[config.mk]
export PLATFORM = ihp-sg13g2
export DESIGN_NAME = serial_alu_seq
export DESIGN_NICKNAME = d
export VERILOG_FILES = /design/src/rtl/serial_alu_seq_pkg.sv /design/src/rtl/serial_alu_seq_slice.sv /design/src/rtl/serial_alu_seq.sv
export SDC_FILE = /design/constraint.sdc
export NUM_CORES = 1
export LEC_CHECK = 0
export ABC_AREA = 1
export BUFFER_PORTS_ARGS = -buffer_cell sg13g2_buf_2
export CAP_MARGIN = 5
export CORE_MARGIN = 18
export CORE_UTILIZATION = 53
export CTS_CLUSTER_DIAMETER = 100
export CTS_CLUSTER_SIZE = 4
export DETAILED_ROUTE_END_ITERATION = 16
export GPL_ROUTABILITY_DRIVEN = 0
export PLACE_DENSITY_LB_ADDON = 0.05
export SLEW_MARGIN = 30
export SYNTH_ARGS = -nofsm -noshare
export SYNTH_HDL_FRONTEND = slang
export SYNTH_SLANG_ARGS = --single-unit
[constraint.sdc]
create_clock -name clk -period 1.8 [get_ports clk]
set_input_delay 0.27 -clock clk [delete_from_list [all_inputs] [get_ports clk]]
set_output_delay 0.27 -clock clk [all_outputs]
set_load 0.01 [all_outputs]
[src/rtl/serial_alu_seq_pkg.sv]
// rtl/serial_alu_seq_pkg.sv - shared ALU control codes and FSM state encoding for serial_alu_seq
package serial_alu_seq_pkg;

    // alu_ctl = {ainvert, binvert, op[1:0]}
    localparam logic [3:0] ALU_CTL_AND = 4'b0000;
    localparam logic [3:0] ALU_CTL_OR  = 4'b0001;
    localparam logic [3:0] ALU_CTL_ADD = 4'b0010;
    localparam logic [3:0] ALU_CTL_SUB = 4'b0110;
    localparam logic [3:0] ALU_CTL_SLT = 4'b0111;
    localparam logic [3:0] ALU_CTL_NOR = 4'b1100;

    localparam logic [1:0] OP_AND  = 2'b00;
    localparam logic [1:0] OP_OR   = 2'b01;
    localparam logic [1:0] OP_SUM  = 2'b10;
    localparam logic [1:0] OP_LESS = 2'b11;

    typedef enum logic [1:0] {
        S_IDLE  = 2'b00,
        S_PASS1 = 2'b01,
        S_PASS2 = 2'b10,
        S_DONE  = 2'b11
    } state_t;

endpackage

[src/rtl/serial_alu_seq_slice.sv]
// rtl/serial_alu_seq_slice.sv - my1BitALUv3 one-bit ALU slice (and/or/sum/less with operand inversion)
module my1BitALUv3
    import serial_alu_seq_pkg::*;
(
    input  logic       in1,
    input  logic       in2,
    input  logic       ainvert,
    input  logic       binvert,
    input  logic       carryin,
    input  logic       less,
    input  logic [1:0] op,
    output logic       result,
    output logic       carryout
);

    logic a_eff;
    logic b_eff;

    // Operand inversion, full adder carry and the op multiplexer
    always_comb begin
        a_eff    = in1 ^ ainvert;
        b_eff    = in2 ^ binvert;
        carryout = (a_eff & b_eff) | (a_eff & carryin) | (b_eff & carryin);
        case (op)
            OP_AND:  result = a_eff & b_eff;
            OP_OR:   result = a_eff | b_eff;
            OP_SUM:  result = a_eff ^ b_eff ^ carryin;
            default: result = less;
        endcase
    end

endmodule

[src/rtl/serial_alu_seq.sv]
// rtl/serial_alu_seq.sv - bit-serial word ALU around one my1BitALUv3 slice; SERIAL_ALU_SLT_EN enables signed SLT
module serial_alu_seq
    import serial_alu_seq_pkg::*;
#(
    parameter int WIDTH = 8
) (
    input  logic             clk,
    input  logic             rst,
    input  logic             start,
    input  logic [WIDTH-1:0] a,
    input  logic [WIDTH-1:0] b,
    input  logic [3:0]       alu_ctl,
    output logic             busy,
    output logic             done,
    output logic [WIDTH-1:0] result,
    output logic             zero,
    output logic             carry_out,
    output logic             overflow
);

    localparam int IW = (WIDTH > 1) ? $clog2(WIDTH) : 1;
    localparam logic [IW-1:0] LAST = IW'(WIDTH - 1);

    state_t           state;
    state_t           state_nx;
    logic [WIDTH-1:0] a_q;
    logic [WIDTH-1:0] b_q;
    logic [3:0]       ctl_q;
    logic [IW-1:0]    idx;
    logic             cy;
    logic             last;
    logic             is_less_op;
    logic             is_sum_op;
    logic [WIDTH-1:0] res_wr;

    logic       s_a;
    logic       s_b;
    logic       s_ainv;
    logic       s_binv;
    logic       s_cin;
    logic       s_less;
    logic [1:0] s_op;
    logic       s_res;
    logic       s_cout;

`ifdef SERIAL_ALU_SLT_EN
    logic cin_msb;
    logic cout_msb;
    logic sum_msb;
    logic slt_set;
`endif

    assign last       = (idx == LAST);
    assign is_less_op = (ctl_q[1:0] == OP_LESS);
    assign is_sum_op  = (ctl_q[1:0] == OP_SUM);

`ifdef SERIAL_ALU_SLT_EN
    // Signed a<b: sign of a-b corrected by signed overflow of that subtraction
    assign slt_set = sum_msb ^ cin_msb ^ cout_msb;
`endif

    // Slice operand selection; SLT first pass is forced into a subtraction
    always_comb begin
        s_a    = a_q[idx];
        s_b    = b_q[idx];
        s_ainv = ctl_q[3];
        s_binv = ctl_q[2];
        s_op   = ctl_q[1:0];
        s_cin  = cy;
        s_less = 1'b0;
`ifdef SERIAL_ALU_SLT_EN
        if (state == S_PASS1 && is_less_op) begin
            s_op   = OP_SUM;
            s_binv = 1'b1;
        end
        if (state == S_PASS2) begin
            s_less = (idx == '0) ? slt_set : 1'b0;
        end
`endif
    end

    my1BitALUv3 u_slice (
        .in1      (s_a),
        .in2      (s_b),
        .ainvert  (s_ainv),
        .binvert  (s_binv),
        .carryin  (s_cin),
        .less     (s_less),
        .op       (s_op),
        .result   (s_res),
        .carryout (s_cout)
    );

    // Current result word with this cycle's bit merged in
    always_comb begin
        res_wr      = result;
        res_wr[idx] = s_res;
    end

    // State register
    always_ff @(posedge clk) begin
        if (rst) begin
            state <= S_IDLE;
        end else begin
            state <= state_nx;
        end
    end

    // Next-state logic
    always_comb begin
        state_nx = state;
        case (state)
            S_IDLE:  if (start) state_nx = S_PASS1;
            S_PASS1: begin
                if (last) begin
`ifdef SERIAL_ALU_SLT_EN
                    state_nx = is_less_op ? S_PASS2 : S_DONE;
`else
                    state_nx = S_DONE;
`endif
                end
            end
            S_PASS2: begin
`ifdef SERIAL_ALU_SLT_EN
                if (last) state_nx = S_DONE;
`else
                state_nx = S_IDLE;
`endif
            end
            default: state_nx = S_IDLE;
        endcase
    end

    // Handshake outputs decoded from state only
    always_comb begin
        busy = (state == S_PASS1) || (state == S_PASS2);
        done = (state == S_DONE);
    end

    // Operand latch, bit index, carry chain and result/flag assembly
    always_ff @(posedge clk) begin
        if (rst) begin
            a_q       <= '0;
            b_q       <= '0;
            ctl_q     <= '0;
            idx       <= '0;
            cy        <= 1'b0;
            result    <= '0;
            zero      <= 1'b0;
            carry_out <= 1'b0;
            overflow  <= 1'b0;
`ifdef SERIAL_ALU_SLT_EN
            cin_msb   <= 1'b0;
            cout_msb  <= 1'b0;
            sum_msb   <= 1'b0;
`endif
        end else begin
            case (state)
                S_IDLE: begin
                    if (start) begin
                        a_q   <= a;
                        b_q   <= b;
                        ctl_q <= alu_ctl;
                        idx   <= '0;
`ifdef SERIAL_ALU_SLT_EN
                        cy    <= alu_ctl[2] | (alu_ctl[1:0] == OP_LESS);
`else
                        cy    <= alu_ctl[2];
`endif
                    end
                end
                S_PASS1: begin
                    result <= res_wr;
                    cy     <= s_cout;
                    idx    <= idx + 1'b1;
                    if (last) begin
                        idx       <= '0;
                        zero      <= (res_wr == '0);
                        carry_out <= is_sum_op & s_cout;
                        overflow  <= is_sum_op & (cy ^ s_cout);
`ifdef SERIAL_ALU_SLT_EN
                        cin_msb   <= cy;
                        cout_msb  <= s_cout;
                        sum_msb   <= s_res;
`endif
                    end
                end
`ifdef SERIAL_ALU_SLT_EN
                S_PASS2: begin
                    result <= res_wr;
                    idx    <= idx + 1'b1;
                    if (last) begin
                        idx  <= '0;
                        zero <= (res_wr == '0);
                    end
                end
`endif
                default: ;
            endcase
        end
    end

endmodule

==> summary.md, run 1 <==
| Metric | Value |
|---|---|
| Metal4 WL | approximately 210 um |
| CP Launch Type | register |
| # rows | 21 |
| Most frequent cells in the layout | 39 x inv_1, 38 x a21oi_1, 37 x tiehi, 37 x buf_2, 34 x dfrbpq_1 |
| Mapped Avg Cell Area | ~14 um2 |
| Reg2reg end | zero |
| Seq pwr share | about two thirds |
| First-pass GRT wire length | 11000 um |
| Initial antenna violation count | 0 |
| Synthesis Warnings | 1 |
| Port bufs | 35 |
| # DRC | 0 |
| Die ar. | around 14000 um2 |
| Final hold slack | 0.209 ns |
| Max-fanout violation count | 0 |
| Vias in the first global route | roughly 1900 |
| Final wirelength | 6610 um |
| Max cap viols | 0 |
| CTS max path bufs | 2 |
| P_int | 1.43 mW |
| Worst Reg-to-Reg Cells | 15 |
| Switching share of power | between 10% and 20% |
| Reg2reg setup slack | about 0.16 ns |
| Total power | between 1.5 and 2 mW |
| DIE WIDTH | between 100 and 150 um |
| Fraction of layout cells with a size suffix above 1 | a little over a fifth |
| I/O pin cnt | 36 |
| # Taps | 0 |
| Clock transition at the registers of the reported paths | approximately 0.04 ns |
| Initial DRC count | roughly 120 |
| Final setup skew | approximately 0.0037 ns |
| Final HPWL DP | between 5000 and 6000 um |
| Layout fillers | between 300 and 400 |
| Synth unique cells | 24 |
| Num CTS Buffers | 9 |
| Total Routing Usage GR | 6.88% |
| Hold path depth | 3 |
| Register area | approximately 1800 um2 |
| Commonest non-fill, non-tap cell in the layout | inv_1 |
| Clock power frac | a little over a fifth |
| Slew headroom | between 80 and 90% |
| Clock root buffer | buf_4 |
| Register area share after synthesis | around half |
| Synth area leaders | dfrbpq_1 49%, a21oi_1 9.3%, o21ai_1 8.0% |
| Worst-Margin Slew | approximately 0.26 ns |
| Mapped Cells | roughly 260 |
| Comb pwr share | 10.8% |
| Largest net degree at the start of global routing | 9 |
| Multi-input gate area | about 1500 um2 |
| Core area | about 6600 um2 |
| Clock Latency Late Sink | between 0.2 and 0.25 ns |
| Final slew viol count | 0 |
| Cell total after placement | approximately 330 |
| TNS Setup | 0 ns |
| Hold Path Origin | a[0] |
| Hold EP | a_q[0] |
| Mapped cell area | around 3700 um2 |
| Top-area cell type share of the netlist area | between 40% and 50% |
| Leak | approximately 160 nW |
| Endpoints failing hold | 0 |
| Initial Util | 56.2% |
| Power density over cell area | between 300 and 400 nW/um2 |
| F_max | roughly 0.61 GHz |
| CTS tree | built |
| Max VDD drop | around 3.6 mV |
| Metal3 wire length | 2890 um |
| Diode count | 0 |
| Critical Path Fanout Max | 8 |
| Reg-to-Reg Start | idx[1] |
| Router iterations before antenna repair | 4 |
| Yosys reg bits | 37 |
| Total grt overflow | 0 |
| Area Growth Syn to Fin | 19.8% |
| # H-tree levels | 3 |
| P_sw | between 0.3 and 0.4 mW |
| Clock period minus worst slack | around 1.6 ns |
| Final setup viols | 0 |
| CP arrival | between 1.5 and 2 ns |
| Yosys top cell by area | dfrbpq_1 |
| Wire per inst | about 19 um |
| Status | finished, final reports clean |
| Final instance count without filler cells | 350 |
| Crit end category | register |
| Via count | about 1800 |
| Setup ws final | between 0.15 and 0.2 ns |
| Die H | about 120 um |
| WS Path Type | reg2reg |
| Setup Slack @ Placement | between 0.07 and 0.08 ns |
| Metal2 wire length | ~3500 um |
| CTS Sinks | 37 |
| Hold WC Path Type | in2reg |
| Worst Path Required | 1.90 ns |
| Final Net Count | approximately 370 |
| Final ANT Viol Nets | 0 |
| Final Cycle Share | 91.0% |
| Detail-routed via count per cell | ~5.2 |
flip-flops by register name, summed over array words and instances, names as in the netlist:
signal / count
carry_out: 1
ctl_q: 4
zero: 1
a_q: 8
cy: 1
state: 2
overflow: 1
result: 8
b_q: 8
idx: 3
metrics by stage:
| step | util [%] | cell area [um2] |
|---|---|---|
| 2_1_floorplan | - | 3980 |
| 3_3_place_gp | 64.4 | 4270 |
| 3_5_place_dp | 64.4 | 4270 |
| 4_1_cts | 66.6 | 4420 |
| 5_1_grt | 67.3 | 4460 |
| 6_report | 67.3 | 4460 |
synthesized netlist by cell type:
master    number
o21ai_1       33
nand2b_1       3
or2_1          1
tiehi          1
a22oi_1        2
xor2_1         1
inv_4          2
a21oi_2        1
nor2b_1        4
inv_1         36
nor3_1         2
nor2_2         5
nor3_2         3
dfrbpq_1      37
a21oi_1       38
nand2_2       12
nand2_1       33
nor4_1         1
buf_1          8
nor2_1        16
buf_16         1
nand3_1       15
nor2b_2        1
buf_8          2
routing by layer:
metal   vias up  share of wire (%)  track usage (%)
Metal5        -                  0                0
Metal4        0                3.2                0
Metal3       48                 44             10.9
Metal2      760                 53             17.4
Metal1     1011                  -                -
worst max-delay path by stage:
stage	endpoint	slack (ns)	from
floorplan	zero	0.39	idx[1]
CTS	zero	0.06	idx[0]
global placement	zero	0.11	idx[0]
finish	zero	0.16	idx[1]
global route	zero	-0.02	idx[1]
detailed placement	zero	0.07	idx[0]
logic make-up (layout without fill, tap and decap cells):
| kind of cell | after synthesis | in the layout | synth area share (%) |
|---|---|---|---|
| DFF | 37 | 37 | 48.7 |
| and+or+nand+nor | 96 | 96 | 22.6 |
| AOI/OAI and AO/OA | 74 | 74 | 18.3 |
| other | 1 | 37 | 0.195 |
| xor gates and xnor gates | 1 | 1 | 0.390 |
| buffers and inverters | 49 | 105 | 9.89 |
worst max-delay path, cell delays in order (launching register included):
cell      delay, ns
dfrbpq_2       0.24
nor3_1         0.23
nand2_1        0.12
nand2_1        0.06
nor2_1         0.05
nand3_1        0.06
nand2_2        0.08
inv_1          0.05
nand2_1        0.06
nand3_1        0.11
nand2_2        0.09
nor2b_1        0.08
nand3_1        0.09
nor2_1         0.07
nand2_1        0.07
a21oi_2        0.06
area by class of cell:
class                   count  area share (%)
clock buffers               9            2.93
repair buffers             55            10.6
tie cells                  37            6.02
clock inverters             3           0.366
inverters                  38            4.88
multi-input cells         171            34.4
flip-flops and latches     37            40.8
repair_timing:
item	4_1_cts	5_1_grt
setup buffers	0	4
endpoints found under the setup margin	0	4
gates resized for setup	0	6
hold buffers	0	0
power groups by stage:
stage / logic [mW] / registers (mW) / clock network, mW
2_1_floorplan: 0.131 / 1.20 / 0
3_3_place_gp: 0.181 / 1.20 / 0
3_5_place_dp: 0.183 / 1.20 / 0
4_1_cts: 0.184 / 1.19 / 0.380
5_1_grt: 0.215 / 1.19 / 0.419
6_report: 0.188 / 1.19 / 0.369
(Power assumes the default switching activity.)
==> run 2: changes to the inputs <==
==> constraint.sdc (replaced) <==
create_clock -name clk -period 2.1 [get_ports clk]
set_input_delay 0.315 -clock clk [delete_from_list [all_inputs] [get_ports clk]]
set_output_delay 0.315 -clock clk [all_outputs]
set_load 0.01 [all_outputs]
==> summary.md, run 2 (synthesis gave the netlist of run 1 again) <==
| Metric | Value |
|---|---|
| Status | finished, final reports clean |
| Max cap viols | 0 |
| DIE WIDTH | 120 um |
| Initial Util | between 50% and 60% |
| Clock period minus worst slack | roughly 1.8 ns |
| # rows | 21 |
| Max-fanout violation count | 0 |
| Hold WC Path Type | in2reg |
| CTS max path bufs | 2 |
| CTS Sinks | 37 |
| Comb pwr share | 10.6% |
| Port bufs | 35 |
| Clock transition at the registers of the reported paths | 0.04 ns |
| Initial antenna violation count | 0 |
| Reg2reg end | zero |
| Crit path max-delay cell type | dfrbpq_1 |
| Detail-routed via count per cell | between 5 and 6 |
| Final setup viols | 0 |
| Final slew viol count | 0 |
| Most used cell, CP | nand2_2 |
| Layout fillers | 364 |
| Fraction of layout cells with a size suffix above 1 | roughly 20% |
| Num CTS Buffers | 9 |
| WS Path Type | reg2reg |
| Diode count | 0 |
| Die ar. | between 10000 and 15000 um2 |
| TNS Setup | 0 ns |
| Leak | ~160 nW |
| Reg2reg setup slack | 0.28 ns |
| CP Launch Type | register |
| Final setup skew | 0.00393 ns |
| Clock Latency Late Sink | 0.23 ns |
| Fin area | approximately 4400 um2 |
| Via count | between 1500 and 2000 |
| Switching share of power | about 18% |
| CTS tree | built |
| Slew headroom | 84.5% |
| Top Registers | a_q (8), b_q (8), result (8) |
| Core area | 6630 um2 |
| P_int | between 1 and 1.5 mW |
| Unrepaired setup endpoints after global routing | false |
| # DRC | 0 |
| Postcts setup bufs | 0 |
| Endpoints failing hold | 0 |
| Register area | 1810 um2 |
| Final ANT Viol Nets | 0 |
| Final Net Count | roughly 370 |
| First-pass GRT wire length | about 11000 um |
| Final wirelength | around 6600 um |
| Hold_buf cts | 0 |
| P_sw | 0.276 mW |
| Slowest stage delay, CP | about 0.24 ns |
| Vias in the first global route | around 1900 |
| Area post-placement | 4270 um2 |
| Wire per inst | about 19 um |
| Clock root buffer | buf_4 |
| Final HPWL DP | about 5400 um |
| Router iterations before antenna repair | 4 |
| Hold Path Origin | b[2] |
| Initial DRC count | 98 |
| Commonest non-fill, non-tap cell in the layout | inv_1 |
| Total Routing Usage GR | under 10% |
| Largest net degree at the start of global routing | 9 |
| Worst-Margin Slew | 0.387 ns |
| Crit end category | register |
| # H-tree levels | 3 |
| # Taps | 0 |
| Clock power frac | around a fifth |
| Seq pwr share | between 60% and 70% |
| Worst Path Required | between 2 and 2.5 ns |
| Multi-input gate area | about 1500 um2 |
| CP arrival | about 1.9 ns |
| Most frequent cells in the layout | 39 x inv_1, 38 x a21oi_1, 37 x dfrbpq_1, 37 x tiehi, 35 x buf_2 |
| Power density over cell area | 340 nW/um2 |
| Post-CTS sizing | 0 |
| Total grt overflow | 0 |
| Area Growth Syn to Fin | 18.6% |
| Worst Reg-to-Reg Cells | 17 |
| F_max | about 0.55 GHz |
| I/O pin cnt | 36 |
| Final Cycle Share | between 80 and 90% |
| Reg-to-Reg Start | idx[0] |
| Hold EP | b_q[2] |
| Critical Path Fanout Max | 7 |
| Max VDD drop | 2.19 mV |
| Hold path depth | 3 |
| Worst path cell trace | buf_1, nand2_2, nor2_2, nand2_1, o21ai_1, nor2_1, nand2_1, nand2_2, nand2_2, nand3_1, nand3_1, nand2_2, nor2b_1, nand3_1, nor2_1, nand2_1, a21oi_2 |
| Die H | roughly 120 um |
-- run 2: cell types whose count changed in the layout (fill, tap and decap cells not counted) --
cell / previous run / this run
buf_4: 10 / 9
buf_2: 37 / 35
dfrbpq_1: 34 / 37
dfrbpq_2: 3 / 0
buf_1: 17 / 16
-- run 2: per-layer routing --
layer   share of wire, %  routed length, um  GRT usage (%)
Metal5                 0                  0              0
Metal4               2.0                133              0
Metal3                44               2900           10.9
Metal2                54               3550           17.6
-- run 2: worst max-delay path, delay by kind of cell, from the launching register on --
| family | cells | cell delay (ns) |
|---|---|---|
| flops | 1 | 0.24 |
| compound gates | 2 | 0.12 |
| buf+inv | 1 | 0.20 |
| simple gates | 14 | 1.15 |
-- run 2: cell type report --
cell class | count | area share, %
clock inverters | 3 | 0.370
inverters | 38 | 4.93
clock buffers | 9 | 2.96
tie cells | 37 | 6.08
repair buffers | 51 | 9.82
flip-flops and latches | 37 | 41.1
multi-input cells | 171 | 34.8
-- run 2: worst max path at each step --
stage	slack, ns	from	to
final	0.28	idx[0]	zero
after global routing	0.05	idx[0]	zero
after CTS	0.29	idx[0]	zero
after detailed placement	0.32	idx[0]	zero
after global placement	0.34	idx[0]	zero
after floorplan	0.69	idx[1]	zero
-- run 2: through the flow --
| step | utilization, % | worst slack (ns) | std cells | hold slack (ns) | power (mW) |
|---|---|---|---|---|---|
| 2_1_floorplan | - | 0.686 | 294 | 0.269 | 1.14 |
| 3_3_place_gp | 64.4 | 0.342 | 334 | 0.294 | 1.19 |
| 3_5_place_dp | 64.4 | 0.316 | 334 | 0.299 | 1.19 |
| 4_1_cts | 66.6 | 0.295 | 346 | 0.241 | 1.51 |
| 5_1_grt | 66.6 | 0.0514 | 346 | 0.230 | 1.57 |
| 6_report | 66.6 | 0.283 | 346 | 0.247 | 1.50 |
-- run 2: power groups by stage --
| stage | logic [mW] | registers (mW) | clock network, mW |
|---|---|---|---|
| floorplan | 0.112 | 1.03 | 0 |
| global placement | 0.156 | 1.03 | 0 |
| detailed placement | 0.157 | 1.03 | 0 |
| CTS | 0.158 | 1.02 | 0.327 |
| global route | 0.181 | 1.02 | 0.361 |
| finish | 0.158 | 1.02 | 0.319 |
==> run 3: changes to the inputs <==
--- a/config.mk
+++ b/config.mk
@@ -15,6 +15,7 @@
 export DETAILED_ROUTE_END_ITERATION = 16
 export GPL_ROUTABILITY_DRIVEN = 0
 export PLACE_DENSITY_LB_ADDON = 0.05
+export REMOVE_ABC_BUFFERS = 1
 export SLEW_MARGIN = 30
 export SYNTH_ARGS = -nofsm -noshare
 export SYNTH_HDL_FRONTEND = slang
==> summary.md, run 3 (synthesis gave the netlist of run 1 again) <==
| Metric | Value |
|---|---|
| Status | finished, final reports clean |
| Total Routing Usage GR | under 10% |
| Core area | 6630 um2 |
| Unrepaired setup endpoints after global routing | false |
| Final Util | between 60% and 70% |
| Initial Util | 56.2% |
| Worst-Margin Slew | ~0.39 ns |
| CTS Sinks | 37 |
| Top Registers | a_q (8), b_q (8), result (8) |
| Die ar. | around 14000 um2 |
| Critical Path Fanout Max | 8 |
| F_max | 0.556 GHz |
| Slowest stage delay, CP | about 0.28 ns |
| CP arrival | around 1.9 ns |
| Final hold slack | ~0.25 ns |
| Area Growth Syn to Fin | 18.4% |
| Final slew viol count | 0 |
| Crit end category | register |
| Crit path max-delay cell type | dfrbpq_1 |
| Final wirelength | roughly 6500 um |
| Worst path cell trace | buf_1, inv_1, nor3_2, nand2_1, nand2_1, nor2_1, nand2_1, nand2_2, nand2_2, nand3_1, nand3_1, nand2_2, a21oi_1, nor2b_1, nand2_1, a21oi_2 |
| WS Path Type | reg2reg |
| # DRC | 0 |
| Total grt overflow | 0 |
| Metal4 WL | 68 um |
| Slew headroom | 84.3% |
| # H-tree levels | 3 |
| Final Cycle Share | around 86% |
| Metal3 wire length | between 2000 and 3000 um |
| Clock Latency Late Sink | roughly 0.23 ns |
| Vias in the first global route | 1890 |
| Max-fanout violation count | 0 |
| I/O pin cnt | 36 |
| CTS max path bufs | 2 |
| Largest net degree at the start of global routing | 9 |
| Total power | approximately 1.5 mW |
| Cell total after placement | between 300 and 400 |
| Commonest non-fill, non-tap cell in the layout | inv_1 |
| Max cap viols | 0 |
| First-pass GRT wire length | between 10000 and 15000 um |
| CTS tree | built |
| Initial antenna violation count | 0 |
| Detail-routed via count per cell | roughly 5.2 |
| Leak | between 150 and 200 nW |
| Power density over cell area | between 300 and 400 nW/um2 |
| Initial DRC count | 90 |
| Worst Path Required | approximately 2.2 ns |
| Fraction of layout cells with a size suffix above 1 | 20.1% |
| DIE WIDTH | approximately 120 um |
| Wire per inst | roughly 19 um |
| Hold_buf cts | 0 |
| Final setup skew | 0.00395 ns |
| Final setup viols | 0 |
| Endpoints failing hold | 0 |
| Final instance count without filler cells | 344 |
| Metal2 wire length | approximately 3500 um |
| Clock period minus worst slack | ~1.8 ns |
| # rows | 21 |
| Diode count | 0 |
| Most used cell, CP | nand2_1 |
| Router iterations before antenna repair | 4 |
| # Taps | 0 |
| Via count | roughly 1800 |
| Num CTS Buffers | 9 |
| Final HPWL DP | roughly 5300 um |
| Final ANT Viol Nets | 0 |
| Most frequent cells in the layout | 39 x inv_1, 38 x a21oi_1, 37 x dfrbpq_1, 37 x tiehi, 35 x buf_2 |
| Clock root buffer | buf_4 |
| Layout fillers | ~370 |
| Final Net Count | between 300 and 400 |
| CP Launch Type | register |
| Clock transition at the registers of the reported paths | 0.04 ns |
| Die H | approximately 120 um |
| TNS Setup | 0 ns |
| Hold WC Path Type | in2reg |
| Max VDD drop | roughly 5.9 mV |
| Port bufs | 35 |
## run 3: layout make-up
class                   instances  area (um2)  area share [%]
flip-flops and latches         37        1810            41.1
multi-input cells             171        1540            35.0
repair buffers                 49         419            9.51
tie cells                      37         269            6.09
inverters                      38         218            4.94
clock buffers                   9         131            2.96
clock inverters                 3        16.3           0.371
## run 3: per-stage QoR
step	setup slack [ns]	instance area [um2]
6_report	0.303	4410
5_1_grt	0.0921	4410
4_1_cts	0.201	4400
3_5_place_dp	0.217	4250
3_3_place_gp	0.234	4250
2_1_floorplan	0.123	3830
## run 3: path summary, 6_finish.rpt
path	startpoint	to	slack, ns	cells after the start
worst max-delay path	idx[0]	zero	0.30	16
worst min-delay path	b[6]	b_q[6]	0.25	3
worst max register to register	idx[0]	zero	0.30	16
worst min register to register	a_q[5]	a_q[5]	0.30	2
## run 3: what timing repair did
item	in CTS	in global routing
setup buffers	0	0
resized for setup	0	1
hold endpoints to repair	0	0
setup endpoints to repair	0	1
## run 3: worst max-delay path: cells and delay by family (launching register included)
kind                   cells  cell delay (ns)
AO/OA/AOI/OAI              2             0.16
flip-flops                 1             0.28
AND/OR/NAND/NOR           12             0.96
buffers and inverters      2             0.26
## run 3: per-layer routing
| layer | track usage [%] | part of all wire, % |
|---|---|---|
| Metal5 | 0 | 0 |
| Metal4 | 0 | 1.0 |
| Metal2 | 17.1 | 54 |
| Metal3 | 11.1 | 45 |
## run 3: where the power goes
part           internal [mW]  switching [mW]
Combinational         0.0591          0.0972
Clock                  0.161           0.161
Sequential              1.00          0.0187
Total                   1.22           0.277
